==> src/rtl/floor_issue_arbiter.sv <==
// Round-robin issue of NUM_REQ operand streams into a fixed-latency floor pipeline.
// Results are captured into an in-order response FIFO; a credit count keeps issue from overrunning it.
module floor_issue_arbiter #(
    parameter int NUM_REQ    = 4,
    parameter int TAG_W      = 5,
    parameter int FIFO_DEPTH = 4,
    parameter int PIPE_LAT   = 2
) (
    input  logic                       clk,
    input  logic                       rst,
    input  logic [NUM_REQ-1:0]         req_valid,
    output logic [NUM_REQ-1:0]         req_ready,
    input  logic [NUM_REQ*32-1:0]      req_data,
    input  logic [NUM_REQ*TAG_W-1:0]   req_tag,
    output logic [31:0]                pipe_a,
    input  logic [31:0]                pipe_result,
    output logic                       rsp_valid,
    input  logic                       rsp_ready,
    output logic [31:0]                rsp_data,
    output logic [$clog2(NUM_REQ)-1:0] rsp_id,
    output logic [TAG_W-1:0]           rsp_tag,
    output logic                       busy
);

    localparam int ID_W = $clog2(NUM_REQ);
    localparam int AW   = $clog2(FIFO_DEPTH);
    localparam int CR_W = $clog2(FIFO_DEPTH + 1);

    typedef struct packed {
        logic             vld;
        logic [ID_W-1:0]  id;
        logic [TAG_W-1:0] tag;
    } trk_t;

    typedef struct packed {
        logic [31:0]      dat;
        logic [ID_W-1:0]  id;
        logic [TAG_W-1:0] tag;
    } rsp_t;

    logic [ID_W-1:0]  ptr_q, ptr_d;
    logic [ID_W-1:0]  grant_id, cand;
    logic             grant_vld, issue_ok, hs, push, pop;
    logic [TAG_W-1:0] grant_tag;
    logic [CR_W-1:0]  credits_q, credits_d;
    logic [AW:0]      wr_q, rd_q;
    trk_t             trk_q [PIPE_LAT];
    trk_t             trk_d;
    rsp_t             mem_q [FIFO_DEPTH];
    rsp_t             head;

    // A pop in this cycle deliberately does not count toward freeing a credit.
    always_comb begin
        issue_ok  = !rst && (credits_q < CR_W'(FIFO_DEPTH));
        grant_vld = 1'b0;
        grant_id  = '0;
        cand      = '0;
        for (int k = 0; k < NUM_REQ; k++) begin
            cand = ID_W'((int'(ptr_q) + k) % NUM_REQ);
            if (!grant_vld && req_valid[cand]) begin
                grant_vld = 1'b1;
                grant_id  = cand;
            end
        end
        hs        = issue_ok && grant_vld;
        req_ready = '0;
        pipe_a    = '0;
        grant_tag = '0;
        for (int k = 0; k < NUM_REQ; k++) begin
            if (hs && grant_id == ID_W'(k)) begin
                req_ready[k] = 1'b1;
                pipe_a       = req_data[k*32 +: 32];
                grant_tag    = req_tag[k*TAG_W +: TAG_W];
            end
        end
        trk_d = {hs, grant_id, grant_tag};
        ptr_d = hs ? ID_W'((int'(grant_id) + 1) % NUM_REQ) : ptr_q;
    end

    always_comb begin
        push      = trk_q[PIPE_LAT-1].vld;
        rsp_valid = (wr_q != rd_q);
        pop       = rsp_valid && rsp_ready;
        head      = mem_q[rd_q[AW-1:0]];
        rsp_data  = rsp_valid ? head.dat : '0;
        rsp_id    = rsp_valid ? head.id  : '0;
        rsp_tag   = rsp_valid ? head.tag : '0;
        busy      = (credits_q != '0);
        case ({hs, pop})
            2'b10:   credits_d = credits_q + CR_W'(1);
            2'b01:   credits_d = credits_q - CR_W'(1);
            default: credits_d = credits_q;
        endcase
    end

    always_ff @(posedge clk) begin
        if (rst) begin
            ptr_q     <= '0;
            credits_q <= '0;
            wr_q      <= '0;
            rd_q      <= '0;
            for (int s = 0; s < PIPE_LAT; s++) trk_q[s] <= '0;
        end else begin
            ptr_q     <= ptr_d;
            credits_q <= credits_d;
            trk_q[0]  <= trk_d;
            for (int s = 1; s < PIPE_LAT; s++) trk_q[s] <= trk_q[s-1];
            if (push) wr_q <= wr_q + (AW+1)'(1);
            if (pop)  rd_q <= rd_q + (AW+1)'(1);
        end
    end

    always_ff @(posedge clk) begin
        if (push) mem_q[wr_q[AW-1:0]] <= {pipe_result, trk_q[PIPE_LAT-1].id, trk_q[PIPE_LAT-1].tag};
    end

endmodule
==> config.mk <==
export PLATFORM = asap7
export DESIGN_NAME = floor_issue_arbiter
export DESIGN_NICKNAME = d
export VERILOG_FILES = /design/src/rtl/floor_issue_arbiter.sv
export SDC_FILE = /design/constraint.sdc
export NUM_CORES = 1
export LEC_CHECK = 0
export ABC_AREA = 1
export BUFFER_PORTS_ARGS = -buffer_cell BUFx2_ASAP7_75t_R
export CORE_AREA = 3 3 23.3 23.5
export CORNER = TC
export CTS_CLUSTER_SIZE = 40
export DETAILED_ROUTE_END_ITERATION = 8
export DIE_AREA = 0 0 26.3 26.5
export RECOVER_POWER = 25
export SLEW_MARGIN = 20
export SYNTH_ARGS = -nofsm -noshare
export SYNTH_HDL_FRONTEND = slang
export SYNTH_SLANG_ARGS = --single-unit
==> constraint.sdc <==
# times in ps, capacitances in fF
create_clock -name clk -period 830 [get_ports clk]
set_clock_uncertainty 10 [all_clocks]
set_input_delay 83 -clock clk [delete_from_list [all_inputs] [get_ports clk]]
set_output_delay 83 -clock clk [all_outputs]
set_load 1 [all_outputs]
==> results of run 1 <==
[worst min path at each step]
stage	from	end	slack (ps)	cells after the start
2_1_floorplan	trk_q[0][2]$_SDFF_PP0_	trk_q[0][10]$_SDFF_PP0_	39	1
5_1_grt	pipe_result[25]	mem_q[3][32]$_DFFE_PP_	3	2
3_3_place_gp	trk_q[0][1]$_SDFF_PP0_	trk_q[0][9]$_SDFF_PP0_	39	1
6_report	pipe_result[7]	mem_q[1][14]$_DFFE_PP_	11	2
4_1_cts	pipe_result[13]	mem_q[3][20]$_DFFE_PP_	6	2
3_5_place_dp	trk_q[0][2]$_SDFF_PP0_	trk_q[0][10]$_SDFF_PP0_	39	1
[metal layers]
metal | GRT usage [%] | up-vias | wire, microns
M1 | - | 4730 | -
M2 | 14.1 | 5694 | 1510
M3 | 10.8 | 586 | 1530
M4 | 6.82 | 159 | 806
M5 | 4.10 | 4 | 377
M6 | 0 | 0 | 0
M7 | 0 | - | 0
[cell type report]
class,instances,area share (%)
Timing Repair Buffer,284,11.9
Inverter,177,4.19
Tap cell,150,2.36
Clock inverter,2,0.0787
Clock buffer,29,3.09
Sequential cell,185,29.1
Multi-Input combinational cell,887,49.3
[worst max-delay path: stages (launching register included)]
cell and delay [ps]:
DFFHQNx1 117, INVx2 46, NAND2x1 22, AOI21x1 28, NOR2x1 32, NAND3x1 33
NAND2x1 14, NOR2x1 73, BUFx6f 59, NOR3x1 36, NOR2x1 19, NAND2x1 11
BUFx2 23
[report_power, final]
group / internal (mW) / total [mW] / switching, mW
combinational: 0.301 / 0.720 / 0.419
clock: 0.142 / 0.236 / 0.0938
sequential: 0.418 / 0.480 / 0.0611
[kinds of logic after synthesis]
| kind of cell | Yosys count |
|---|---|
| AOI/OAI and AO/OA | 373 |
| xor gates and xnor gates | 6 |
| buffers and inverters | 277 |
| DFF | 185 |
| and+or+nand+nor | 508 |
[cell usage after synthesis]
cell and instances:
AND3x1 11, AOI21x1 45, NOR2x2 1, AOI221x1 1, INVx1 176, DFFHQNx1 185, BUFx2 77, NAND2x2 2
BUFx6f 13, OR3x1 4, NOR3x1 149, XNOR2x2 3, BUFx12f 1, AO21x1 316, XOR2x2 2, AND2x2 6
OAI21x1 10, BUFx5 1, BUFx4f 3, OA21x2 1, INVx2 1, NAND2x1 62, BUFx3 5, XNOR2x1 1
NOR2x1 267, NAND3x1 6
[stage by stage]
stage	cell area [sq um]	util, %
3_5_place_dp	178	43.5
4_1_cts	184	44.9
2_1_floorplan	162	-
6_report	185	45.2
3_3_place_gp	178	43.5
5_1_grt	185	45.2
[sequential cells by signal, summed over array words and instances, names as in the netlist, named ones only]
register   count
ptr_q          2
trk_q         16
rd_q           3
credits_q      3
mem_q        156
wr_q           3
[cell usage in the layout (no fill, tap or decap), drive strengths merged]
| cell type | instances |
|---|---|
| AOI21 | 45 |
| OAI21 | 10 |
| DFFHQN | 185 |
| XNOR2 | 4 |
| AND2 | 6 |
| BUF | 313 |
| NAND3 | 6 |
| OA21 | 1 |
| NAND2 | 64 |
| INV | 179 |
| AO21 | 316 |
| AND3 | 11 |
| NOR2 | 268 |
| OR3 | 4 |
| NOR3 | 149 |
| AOI221 | 1 |
| XOR2 | 2 |
==> load_flow_metrics.sql, run 1 <==
INSERT INTO impl_metrics (metric_group, metric, value, unit) VALUES
('critical_path', 'critPathLaunchType', 'flop', ''),
('synthesis', 'yosys.area_share.simple', '34.6', '%'),
('sta', 'fin_hold_ws', '11.2', 'ps'),
('synthesis', 'synthDominantAreaCellType', 'DFFHQNx1', ''),
('routing', 'num_vias', '11200', ''),
('synthesis', 'netlist_instances', '1349', ''),
('final_layout', 'fill_cells', '2160', ''),
('global_route', 'grt_max_degree', '79', ''),
('routing', 'drtPass1Iterations', '4', ''),
('sta', 'max_clock_freq', '1370', 'MHz'),
('synthesis', 'number_of_warnings_printed_during_yosys_synthesis', '1', ''),
('clock_network', 'clock_tree.buffer_depth', '2', ''),
('routing', 'remaining_drc_errors', '0', ''),
('status', 'result_of_the_run', 'finished, violations left', ''),
('floorplan', 'die_height', '26.5', 'microns'),
('final_layout', 'diodes', '0', ''),
('critical_path', 'depth_of_the_worst_register_to_register_path', '11', ''),
('synthesis', 'synth_largest_type_area_fraction', '33.4', '%'),
('run', 'maxCapViolCount', '0', ''),
('synthesis', 'ys_seq_area_share', '33.4', '%'),
('critical_path', 'endpoint_kind', 'output pin', ''),
('sta', 'final_period_minus_worst_setup_slack', '729', 'ps'),
('floorplan', 'dieArea', '697', 'sq um'),
('global_route', 'grt_overflow_total', '0', ''),
('final_layout', 'fin_cells', '1714', ''),
('clock_network', 'cts_hold_repair.buffers', '0', ''),
('final_layout', 'final_layout_size_suffix_gt1_share', '21.3', '%'),
('synthesis', 'synth_compound_area_share', '21.3', '%'),
('pwr', 'cellLeakagePower', '150', 'nW'),
('synthesis', 'syn-cell-area', '162', 'sq um'),
('synthesis', 'synthXorXnorAreaFrac', '0.604', '%'),
('clock_network', 'clk_pin_slew_worst_paths', '19', 'ps'),
('clock_network', 'postCtsResizedCells', '0', ''),
('placed_design', 'hpwl', '3.13', 'mm'),
('critical_path', 'timing.critical_path.fanout_max', '36', ''),
('sta', 'finalSetupViolCount', '0', ''),
('placed_design', 'place.gp.congestion', '0.570', ''),
('critical_path', 'worst-r2r-setup-slack', '297', 'ps'),
('critical_path', 'regToRegEndpoint', 'trk_q[0][2]$_SDFF_PP0_', ''),
('sta', 'report.final.slew_viol_count', '79', ''),
('global_route', 'grtUsageTotal', '7.12', '%'),
('final_layout', 'finalNetCount', '1739', ''),
('sta', 'ratio_of_final_minimum_period_to_clock_period', '87.8', '%'),
('sta', 'setup_tns', '0', 'ps'),
('routing', 'detail_route.iter0.violations', '218', ''),
('sta', 'relSlewSlack', '-34.5', '%'),
('routing', 'vias_per_cell', '6.52', ''),
('synthesis', 'synth_adder_area_share', '0', '%'),
('global_route', 'grt_pass1_vias', '10600', ''),
('critical_path', 'worst_setup_path_endpoint', 'pipe_a[5]', ''),
('final_layout', 'flow.area_growth_from_synthesis', '14.6', '%'),
('synthesis', 'ys_seq_elements', '185', ''),
('floorplan', 'floorplan.initialDensity', '39.4', '%'),
('synthesis', 'main_combinational_cell_family_by_area_after_synthesis', 'simple AND/OR/NAND/NOR gates', ''),
('sta', 'worst_slack', '101', 'ps'),
('clock_network', 'tritoncts_num_sinks', '185', ''),
('floorplan', 'die_span_in_x', '26.3', 'microns'),
('critical_path', 'crit_type', 'reg2out', ''),
('routing', 'routedWlPerCell', '2.46', 'microns'),
('floorplan', 'ioPinCount', '264', ''),
('placed_design', 'buffer_ports.inserted', '263', ''),
('critical_path', 'worst_r2r_startpoint', 'ptr_q[0]$_SDFFE_PP0P_', ''),
('clock_network', 'tritoncts', 'built', ''),
('pwr', 'power.density_cell_area', '7750', 'nW/um^2'),
('pwr', 'power', '1.44', 'mW'),
('clock_network', 'clock_latency', '87', 'ps'),
('status', 'violations_in_the_final_reports', 'slew limit', ''),
('hold_path', 'min-delay-path-class', 'in2reg', ''),
('clock_network', 'cts_setup_buffers', '0', ''),
('routing', 'detail_route.wirelength', '4.22', 'mm'),
('sta', 'rsz0062_at_grt', 'no', '');
(Power assumes the default switching activity.)
==> run 2: changes to the inputs <==
--- a/config.mk
+++ b/config.mk
@@ -7,11 +7,15 @@
 export LEC_CHECK = 0
 export ABC_AREA = 1
 export BUFFER_PORTS_ARGS = -buffer_cell BUFx2_ASAP7_75t_R
-export CORE_AREA = 3 3 23.3 23.5
+export CAP_MARGIN = 25
+export CELL_PAD_IN_SITES_DETAIL_PLACEMENT = 0
+export CELL_PAD_IN_SITES_GLOBAL_PLACEMENT = 2
+export CORE_AREA = 3 3 24.6 24.8
 export CORNER = TC
 export CTS_CLUSTER_SIZE = 40
 export DETAILED_ROUTE_END_ITERATION = 8
-export DIE_AREA = 0 0 26.3 26.5
+export DIE_AREA = 0 0 27.6 27.8
+export PLACE_DENSITY_LB_ADDON = 0.1
 export RECOVER_POWER = 25
 export SLEW_MARGIN = 20
 export SYNTH_ARGS = -nofsm -noshare
==> constraint.sdc (replaced) <==
# times in ps, capacitances in fF
create_clock -name clk -period 690 [get_ports clk]
set_clock_uncertainty 10 [all_clocks]
set_input_delay 69 -clock clk [delete_from_list [all_inputs] [get_ports clk]]
set_output_delay 69 -clock clk [all_outputs]
set_load 1 [all_outputs]
==> run 2 against run 1 <==
  * The run still ends with slew limit unresolved
  * Routed wire length up 3.4%
  * Largest power group unchanged
  * Power increased by 27%
  * Combinational power grew 19%
==> load_flow_metrics.sql, run 2 (synthesis gave the netlist of run 1 again) <==
INSERT INTO impl_metrics (metric_group, metric, value, unit) VALUES
('placed_design', 'hpwl', '3.14', 'mm'),
('placed_design', 'detailed_place.area', '179', 'sq um'),
('sta', 'tightestPinTransition', '383', 'ps'),
('floorplan', 'ioPinCount', '264', ''),
('pwr', 'max-vdd-ir-drop', '4.56', 'mV'),
('sta', 'timing.final.hold_violations', '0', ''),
('clock_network', 'number_of_h_tree_branching_levels', '4', ''),
('sta', 'max_clock_freq', '1560', 'MHz'),
('sta', 'finalSetupViolCount', '0', ''),
('status', 'result_of_the_run', 'finished, violations left', ''),
('critical_path', 'timing.critical_path.fanout_max', '76', ''),
('pwr', 'power.density_cell_area', '9610', 'nW/um^2'),
('routing', 'detail_route.wirelength', '4.36', 'mm'),
('status', 'violations_in_the_final_reports', 'slew limit', ''),
('routing', 'routedWlPerCell', '2.52', 'microns'),
('final_layout', 'flow.area_growth_from_synthesis', '17.0', '%'),
('routing', 'drt.antenna.violating_nets', '0', ''),
('sta', 'final_period_minus_worst_setup_slack', '643', 'ps'),
('final_layout', 'layout.cells.most_common', 'AO21x1', ''),
('routing', 'remaining_drc_errors', '0', ''),
('final_layout', 'diodes', '0', ''),
('floorplan', 'dieArea', '767', 'sq um'),
('global_route', 'grt_max_degree', '80', ''),
('global_route', 'grt_pass1_wl', '6.33', 'mm'),
('final_layout', 'finalNetCount', '1745', ''),
('sta', 'setup_tns', '0', 'ps'),
('sta', 'report.final.slew_viol_count', '238', ''),
('pwr', 'cellLeakagePower', '157', 'nW'),
('sta', 'rsz0062_at_grt', 'no', ''),
('sta', 'fin_hold_ws', '4.91', 'ps'),
('clock_network', 'tritoncts', 'built', ''),
('final_layout', 'fill_cells', '2444', ''),
('floorplan', 'floorplan.initialDensity', '35.2', '%'),
('routing', 'num_vias', '11200', ''),
('critical_path', 'critPathLaunchType', 'flop', ''),
('routing', 'vias_per_cell', '6.47', ''),
('final_layout', 'post-route-cell-area', '189', 'sq um'),
('routing', 'drtPass1Iterations', '4', ''),
('floorplan', 'floorplan.core_area', '460', 'sq um'),
('clock_network', 'clock_latency', '81', 'ps'),
('run', 'maxCapViolCount', '0', ''),
('clock_network', 'tritoncts_num_sinks', '185', ''),
('clock_network', 'clk_pin_slew_worst_paths', '14', 'ps'),
('floorplan', 'num_rows', '79', ''),
('placed_design', 'buffer_ports.inserted', '263', ''),
('critical_path', 'crit_type', 'reg2out', ''),
('clock_network', 'numCtsBuffers', '17', ''),
('floorplan', 'die_height', '27.8', 'microns'),
('placed_design', 'place.gp.congestion', '0.548', ''),
('floorplan', 'die_span_in_x', '27.6', 'microns'),
('hold_path', 'min-delay-path-class', 'in2reg', ''),
('critical_path', 'endpoint_kind', 'output pin', ''),
('clock_network', 'clock_tree.root_cell', 'BUFx8', ''),
('final_layout', 'register_area', '54.0', 'sq um'),
('final_layout', 'final_layout_size_suffix_gt1_share', '21.8', '%'),
('clock_network', 'cts_setup_buffers', '0', ''),
('sta', 'ratio_of_final_minimum_period_to_clock_period', '93.2', '%'),
('sta', 'relSlewSlack', '-19.7', '%'),
('sta', 'worst_slack', '47.3', 'ps'),
('routing', 'detail_route.iter0.violations', '163', ''),
('critical_path', 'arr_time_crit_path', '564', 'ps'),
('placed_design', 'preCtsSetupSlack', '110', 'ps'),
('clock_network', 'clock_tree.buffer_depth', '2', ''),
('critical_path', 'critical_path_required', '611', 'ps'),
('global_route', 'grtUsageTotal', '6.69', '%'),
('global_route', 'grt_overflow_total', '0', ''),
('final_layout', 'mostFrequentLayoutCells', 'AO21x1, BUFx2, NOR2x1', ''),
('final_layout', 'largest_register_ffs', '156', ''),
('final_layout', 'multiInputGateArea', '91.4', 'sq um'),
('global_route', 'grt_pass1_vias', '10600', '');
[run 2: cell types whose count changed in the layout (fill, tap and decap cells not counted), sizes merged]
cell and change:
BUF +5, INV +2
[run 2: worst paths after layout]
check	startpoint	end	slack, ps	cells after the start
worst max-delay path	ptr_q[0]$_SDFFE_PP0P_	pipe_a[8]	47	13
worst min-delay path	pipe_result[8]	mem_q[1][15]$_DFFE_PP_	5	2
worst max register to register	ptr_q[0]$_SDFFE_PP0P_	trk_q[0][1]$_SDFF_PP0_	231	12
worst min register to register	trk_q[0][3]$_SDFF_PP0_	trk_q[0][11]$_SDFF_PP0_	34	1
[run 2: where the power goes]
part / internal (mW) / switching, mW
Sequential: 0.505 / 0.0685
Combinational: 0.349 / 0.509
Clock: 0.252 / 0.132
Total: 1.11 / 0.710
[run 2: layout make-up]
class / count / share of cell area (%)
inverter: 177 / 4.11
timing repair buffer: 290 / 12.1
sequential: 185 / 28.6
clock buffer: 28 / 4.28
multi-input combinational: 887 / 48.3
clock inverter: 4 / 0.185
tap: 158 / 2.44
[run 2: repair_timing]
action / 4_1_cts / 5_1_grt
endpoints found under the hold margin: 4 / 0
resized for setup: 0 / 2
endpoints found under the setup margin: 0 / 17
hold buffers: 2 / 0
[run 2: critical path: stages (launching register included)]
cell and delay (ps):
DFFHQNx2 94, INVx2 33, NAND2x2 17, AND2x2 25, NAND2x2 17, OAI21x1 20, NAND2x1 28, OAI21x1 30
NAND2x1 20, BUFx10 41, NOR3x1 44, NOR2x1 21, NAND2x1 11, BUFx2 21
[run 2: metal layers]
layer	track usage, %	vias up	wire length [microns]
M7	0	-	0
M6	0	0	0
M5	3.78	0	371
M4	5.60	155	666
M3	10.6	500	1650
M2	13.5	5792	1670
M1	-	4742	-
[run 2: per-stage QoR]
| step | utilization, % | total power, mW | instances |
|---|---|---|---|
| finish | 41.1 | 1.82 | 1729 |
| global route | 41.1 | 1.89 | 1729 |
| CTS | 40.9 | 1.83 | 1725 |
| detailed placement | 39.0 | 1.44 | 1691 |
| global placement | 39.0 | 1.45 | 1691 |
| floorplan | - | 1.30 | 1349 |
==> run 3: changes to the inputs <==
--- a/config.mk
+++ b/config.mk
@@ -5,16 +5,16 @@
 export SDC_FILE = /design/constraint.sdc
 export NUM_CORES = 1
 export LEC_CHECK = 0
-export ABC_AREA = 1
+export ABC_AREA = 0
 export BUFFER_PORTS_ARGS = -buffer_cell BUFx2_ASAP7_75t_R
 export CAP_MARGIN = 25
 export CELL_PAD_IN_SITES_DETAIL_PLACEMENT = 0
 export CELL_PAD_IN_SITES_GLOBAL_PLACEMENT = 2
-export CORE_AREA = 3 3 24.6 24.8
+export CORE_AREA = 3 3 23.3 23.5
 export CORNER = TC
 export CTS_CLUSTER_SIZE = 40
 export DETAILED_ROUTE_END_ITERATION = 8
-export DIE_AREA = 0 0 27.6 27.8
+export DIE_AREA = 0 0 26.3 26.5
 export PLACE_DENSITY_LB_ADDON = 0.1
 export RECOVER_POWER = 25
 export SLEW_MARGIN = 20
==> constraint.sdc (replaced) <==
# times in ps, capacitances in fF
create_clock -name clk -period 704 [get_ports clk]
set_clock_uncertainty 10 [all_clocks]
set_input_delay 70.4 -clock clk [delete_from_list [all_inputs] [get_ports clk]]
set_output_delay 70.4 -clock clk [all_outputs]
set_load 1 [all_outputs]
==> run 3 against run 2 <==
  * The run still ends with slew limit unresolved
  * Worst hold slack better by 2.6 ps
  * Highest routed layer unchanged
  * Synthesized cell count down 18%
  * Routed wire length down 1.6%
==> load_flow_metrics.sql, run 3 <==
INSERT INTO impl_metrics (metric_group, metric, value, unit) VALUES
('synthesis', 'synth_largest_type_area_fraction', '39.0', '%'),
('routing', 'routedWlPerCell', '2.86', 'microns'),
('clock_network', 'clock_tree.root_cell', 'BUFx4', ''),
('sta', 'max_clock_freq', '1750', 'MHz'),
('clock_network', 'number_of_h_tree_branching_levels', '4', ''),
('status', 'result_of_the_run', 'finished, violations left', ''),
('synthesis', 'synth_compound_area_share', '31.2', '%'),
('clock_network', 'clock_tree.buffer_depth', '2', ''),
('global_route', 'grtUsageTotal', '7.16', '%'),
('final_layout', 'flow.area_growth_from_synthesis', '19.6', '%'),
('placed_design', 'place.gp.congestion', '0.567', ''),
('routing', 'num_vias', '10500', ''),
('pwr', 'cellLeakagePower', '152', 'nW'),
('clock_network', 'clock_latency', '89', 'ps'),
('run', 'maxCapViolCount', '0', ''),
('clock_network', 'tritoncts_num_sinks', '185', ''),
('global_route', 'globalRoutem4Util', '3.70', '%'),
('sta', 'rsz0062_at_grt', 'no', ''),
('sta', 'final_period_minus_worst_setup_slack', '572', 'ps'),
('sta', 'setup_tns', '0', 'ps'),
('global_route', 'grt_max_degree', '79', ''),
('final_layout', 'post-route-cell-area', '165', 'sq um'),
('status', 'violations_in_the_final_reports', 'slew limit', ''),
('synthesis', 'main_combinational_cell_family_by_area_after_synthesis', 'compound AO/OA/AOI/OAI gates', ''),
('synthesis', 'syn-cell-area', '138', 'sq um'),
('pwr', 'p_comb_share', '37.3', '%'),
('routing', 'detailroute.wirelength.m4', '386', 'microns'),
('sta', 'ratio_of_final_minimum_period_to_clock_period', '81.2', '%'),
('critical_path', 'max_stage_delay', '131', 'ps'),
('global_route', 'grt_pass1_wl', '6.10', 'mm'),
('floorplan', 'dieArea', '697', 'sq um'),
('global_route', 'groute.layer.m3.usage', '12.3', '%'),
('clock_network', 'numCtsBuffers', '17', ''),
('synthesis', 'netlist_instances', '1103', ''),
('placed_design', 'hpwl', '3.17', 'mm'),
('synthesis', 'synth_adder_area_share', '0', '%'),
('sta', 'fin_hold_ws', '7.49', 'ps'),
('global_route', 'most_used_routing_layer', 'M2', ''),
('floorplan', 'ioPinCount', '264', ''),
('critical_path', 'timing.critical_path.fanout_max', '38', ''),
('routing', 'drtPass1Iterations', '4', ''),
('floorplan', 'die_span_in_x', '26.3', 'microns'),
('clock_network', 'clk_pin_slew_worst_paths', '21', 'ps'),
('synthesis', 'post_synth_main_area_contributors', 'DFFHQNx1, AO21x1, OA211x2', ''),
('final_layout', 'layout.cells.most_common', 'BUFx2', ''),
('critical_path', 'crit_type', 'in2out', ''),
('critical_path', 'crit_slowest_cell', 'AND3x1', ''),
('synthesis', 'yosys-top-cells-count', 'DFFHQNx1, AO21x1, OA211x2', ''),
('global_route', 'gr-usage-m2', '13.8', '%'),
('synthesis', 'synth_area_per_cell', '0.125', 'sq um'),
('routing', 'detail_route.iter0.violations', '353', ''),
('synthesis', 'ys_seq_area_share', '39.0', '%'),
('pwr', 'p_sw_share', '30.7', '%'),
('sta', 'tightestPinTransition', '370', 'ps'),
('hold_path', 'min-delay-path-class', 'in2reg', ''),
('pwr', 'pwr-share-seq', '40.5', '%'),
('synthesis', 'most_repeated_cell_in_the_gate_level_netlist_after_synthesis', 'DFFHQNx1', ''),
('critical_path', 'crit_chain', 'BUFx2 -> INVx1 -> AND3x1 -> AND3x2 -> AO221x2 -> BUFx2', ''),
('synthesis', 'synthDominantAreaCellType', 'DFFHQNx1', ''),
('floorplan', 'num_rows', '75', ''),
('critical_path', 'cp_common_cell', 'BUFx2', ''),
('synthesis', 'ys_dominant_reg_cell', 'DFFHQNx1', ''),
('global_route', 'grt_overflow_total', '0', ''),
('placed_design', 'detailed_place.area', '155', 'sq um'),
('sta', 'report.final.slew_viol_count', '79', ''),
('routing', 'vias_per_cell', '7.03', ''),
('synthesis', 'yosys.area_share.simple', '19.9', '%'),
('sta', 'relSlewSlack', '-15.6', '%'),
('floorplan', 'die_height', '26.5', 'microns'),
('clock_network', 'cts_setup_buffers', '0', ''),
('final_layout', 'largest_register_ffs', '156', ''),
('critical_path', 'critPathLaunchType', 'input port', ''),
('routing', 'route.layer.m2.wl', '1.57', 'mm'),
('synthesis', 'number_of_library_cell_types_mapped_by_synthesis', '29', ''),
('routing', 'detail_route.wirelength', '4.29', 'mm'),
('synthesis', 'synthXorXnorAreaFrac', '1.16', '%'),
('pwr', 'power.density_cell_area', '8200', 'nW/um^2'),
('floorplan', 'floorplan.initialDensity', '33.7', '%'),
('critical_path', 'cp_top_family', 'simple AND/OR/NAND/NOR gates', ''),
('pwr', 'power_share_of_the_clock_group', '22.2', '%'),
('placed_design', 'buffer_ports.inserted', '263', ''),
('synthesis', 'number_of_warnings_printed_during_yosys_synthesis', '1', ''),
('pwr', 'max-vdd-ir-drop', '2.05', 'mV'),
('critical_path', 'critical_path_required', '624', 'ps'),
('routing', 'remaining_drc_errors', '0', ''),
('final_layout', 'mostFrequentLayoutCells', 'BUFx2, DFFHQNx1, AO21x1', ''),
('pwr', 'net-switching-power', '0.416', 'mW'),
('synthesis', 'postSynthNetCount', '1290', ''),
('routing', 'm3_wirelength', '1.78', 'mm'),
('clock_network', 'tritoncts', 'built', ''),
('critical_path', 'endpoint_kind', 'output pin', ''),
('final_layout', 'diodes', '0', ''),
('synthesis', 'ys_seq_elements', '185', ''),
('floorplan', 'floorplan.core_area', '410', 'sq um'),
('final_layout', 'final_layout_size_suffix_gt1_share', '48.5', '%'),
('final_layout', 'finalNetCount', '1524', ''),
('global_route', 'grt_pass1_vias', '9634', ''),
('clock_network', 'postCtsResizedCells', '0', ''),
('sta', 'timing.final.hold_violations', '0', ''),
('sta', 'finalSetupViolCount', '0', ''),
('synthesis', 'async_s_r_ff_share_synth', '0', '%'),
('critical_path', 'path_buf_inv', '3', ''),
('pwr', 'cell_internal_pwr', '0.939', 'mW'),
('routing', 'drt.antenna.violating_nets', '0', ''),
('critical_path', 'arr_time_crit_path', '491', 'ps');
run 3: cell types whose count changed after synthesis, sizes merged, moves of 73 or more:
| cell | previous run | this run |
|---|---|---|
| AND2 | 6 | 79 |
| AO21 | 316 | 168 |
| INV | 177 | 99 |
| NOR2 | 268 | 77 |
| NOR3 | 149 | 0 |
| OA211 | 0 | 119 |
run 3: kinds of logic after synthesis:
| kind of cell | Yosys count |
|---|---|
| AO/OA/AOI/OAI | 404 |
| XOR/XNOR | 10 |
| buffers and inverters | 197 |
| flip-flops | 185 |
| AND/OR/NAND/NOR | 307 |
run 3: timing repair:
action	in CTS	in global routing
hold buffers	37	0
hold endpoints to repair	101	0
setup endpoints to repair	0	0
run 3: through the flow:
step / utilization, % / total power, mW / std cells / setup WS, ps
floorplan: - / 0.966 / 1103 / 364
global placement: 37.9 / 1.07 / 1431 / 188
detailed placement: 37.9 / 1.07 / 1431 / 187
CTS: 40.3 / 1.37 / 1500 / 137
global route: 40.3 / 1.41 / 1500 / 110
finish: 40.3 / 1.36 / 1500 / 132
run 3: power by group through the flow:
stage,sequential (mW),combinational [mW],clock [mW]
6_report,0.549,0.506,0.301
3_3_place_gp,0.563,0.507,0
5_1_grt,0.555,0.539,0.316
2_1_floorplan,0.555,0.411,0
4_1_cts,0.550,0.513,0.306
3_5_place_dp,0.563,0.507,0
run 3: path summary, 6_finish.rpt:
kind / from / endpoint / slack (ps) / cells past startpoint
setup / recovery: rst / pipe_a[23] / 132 / 6
hold / removal: rst / trk_q[0][12]$_SDFF_PP0_ / 7 / 2
setup reg to reg: trk_q[0][15]$_SDFF_PP0_ / mem_q[0][0]$_DFFE_PP_ / 308 / 4
hold reg to reg: trk_q[0][6]$_SDFF_PP0_ / trk_q[0][14]$_SDFF_PP0_ / 31 / 1
run 3: area by class of cell:
type | count | area [sq um]
Clock buffer | 21 | 5.12
Tap cell | 150 | 4.37
Clock inverter | 11 | 2.11
Fill cell | 2152 | 245
Multi-Input combinational cell | 721 | 72.2
Timing Repair Buffer | 313 | 23.1
Sequential cell | 185 | 54.0
Inverter | 99 | 4.36
run 3: layer usage:
metal	up-vias	part of all wire, %
M4	208	9.0
M5	0	13
M2	5550	37
M6	0	0
M3	507	41
M7	-	0
M1	4277	-
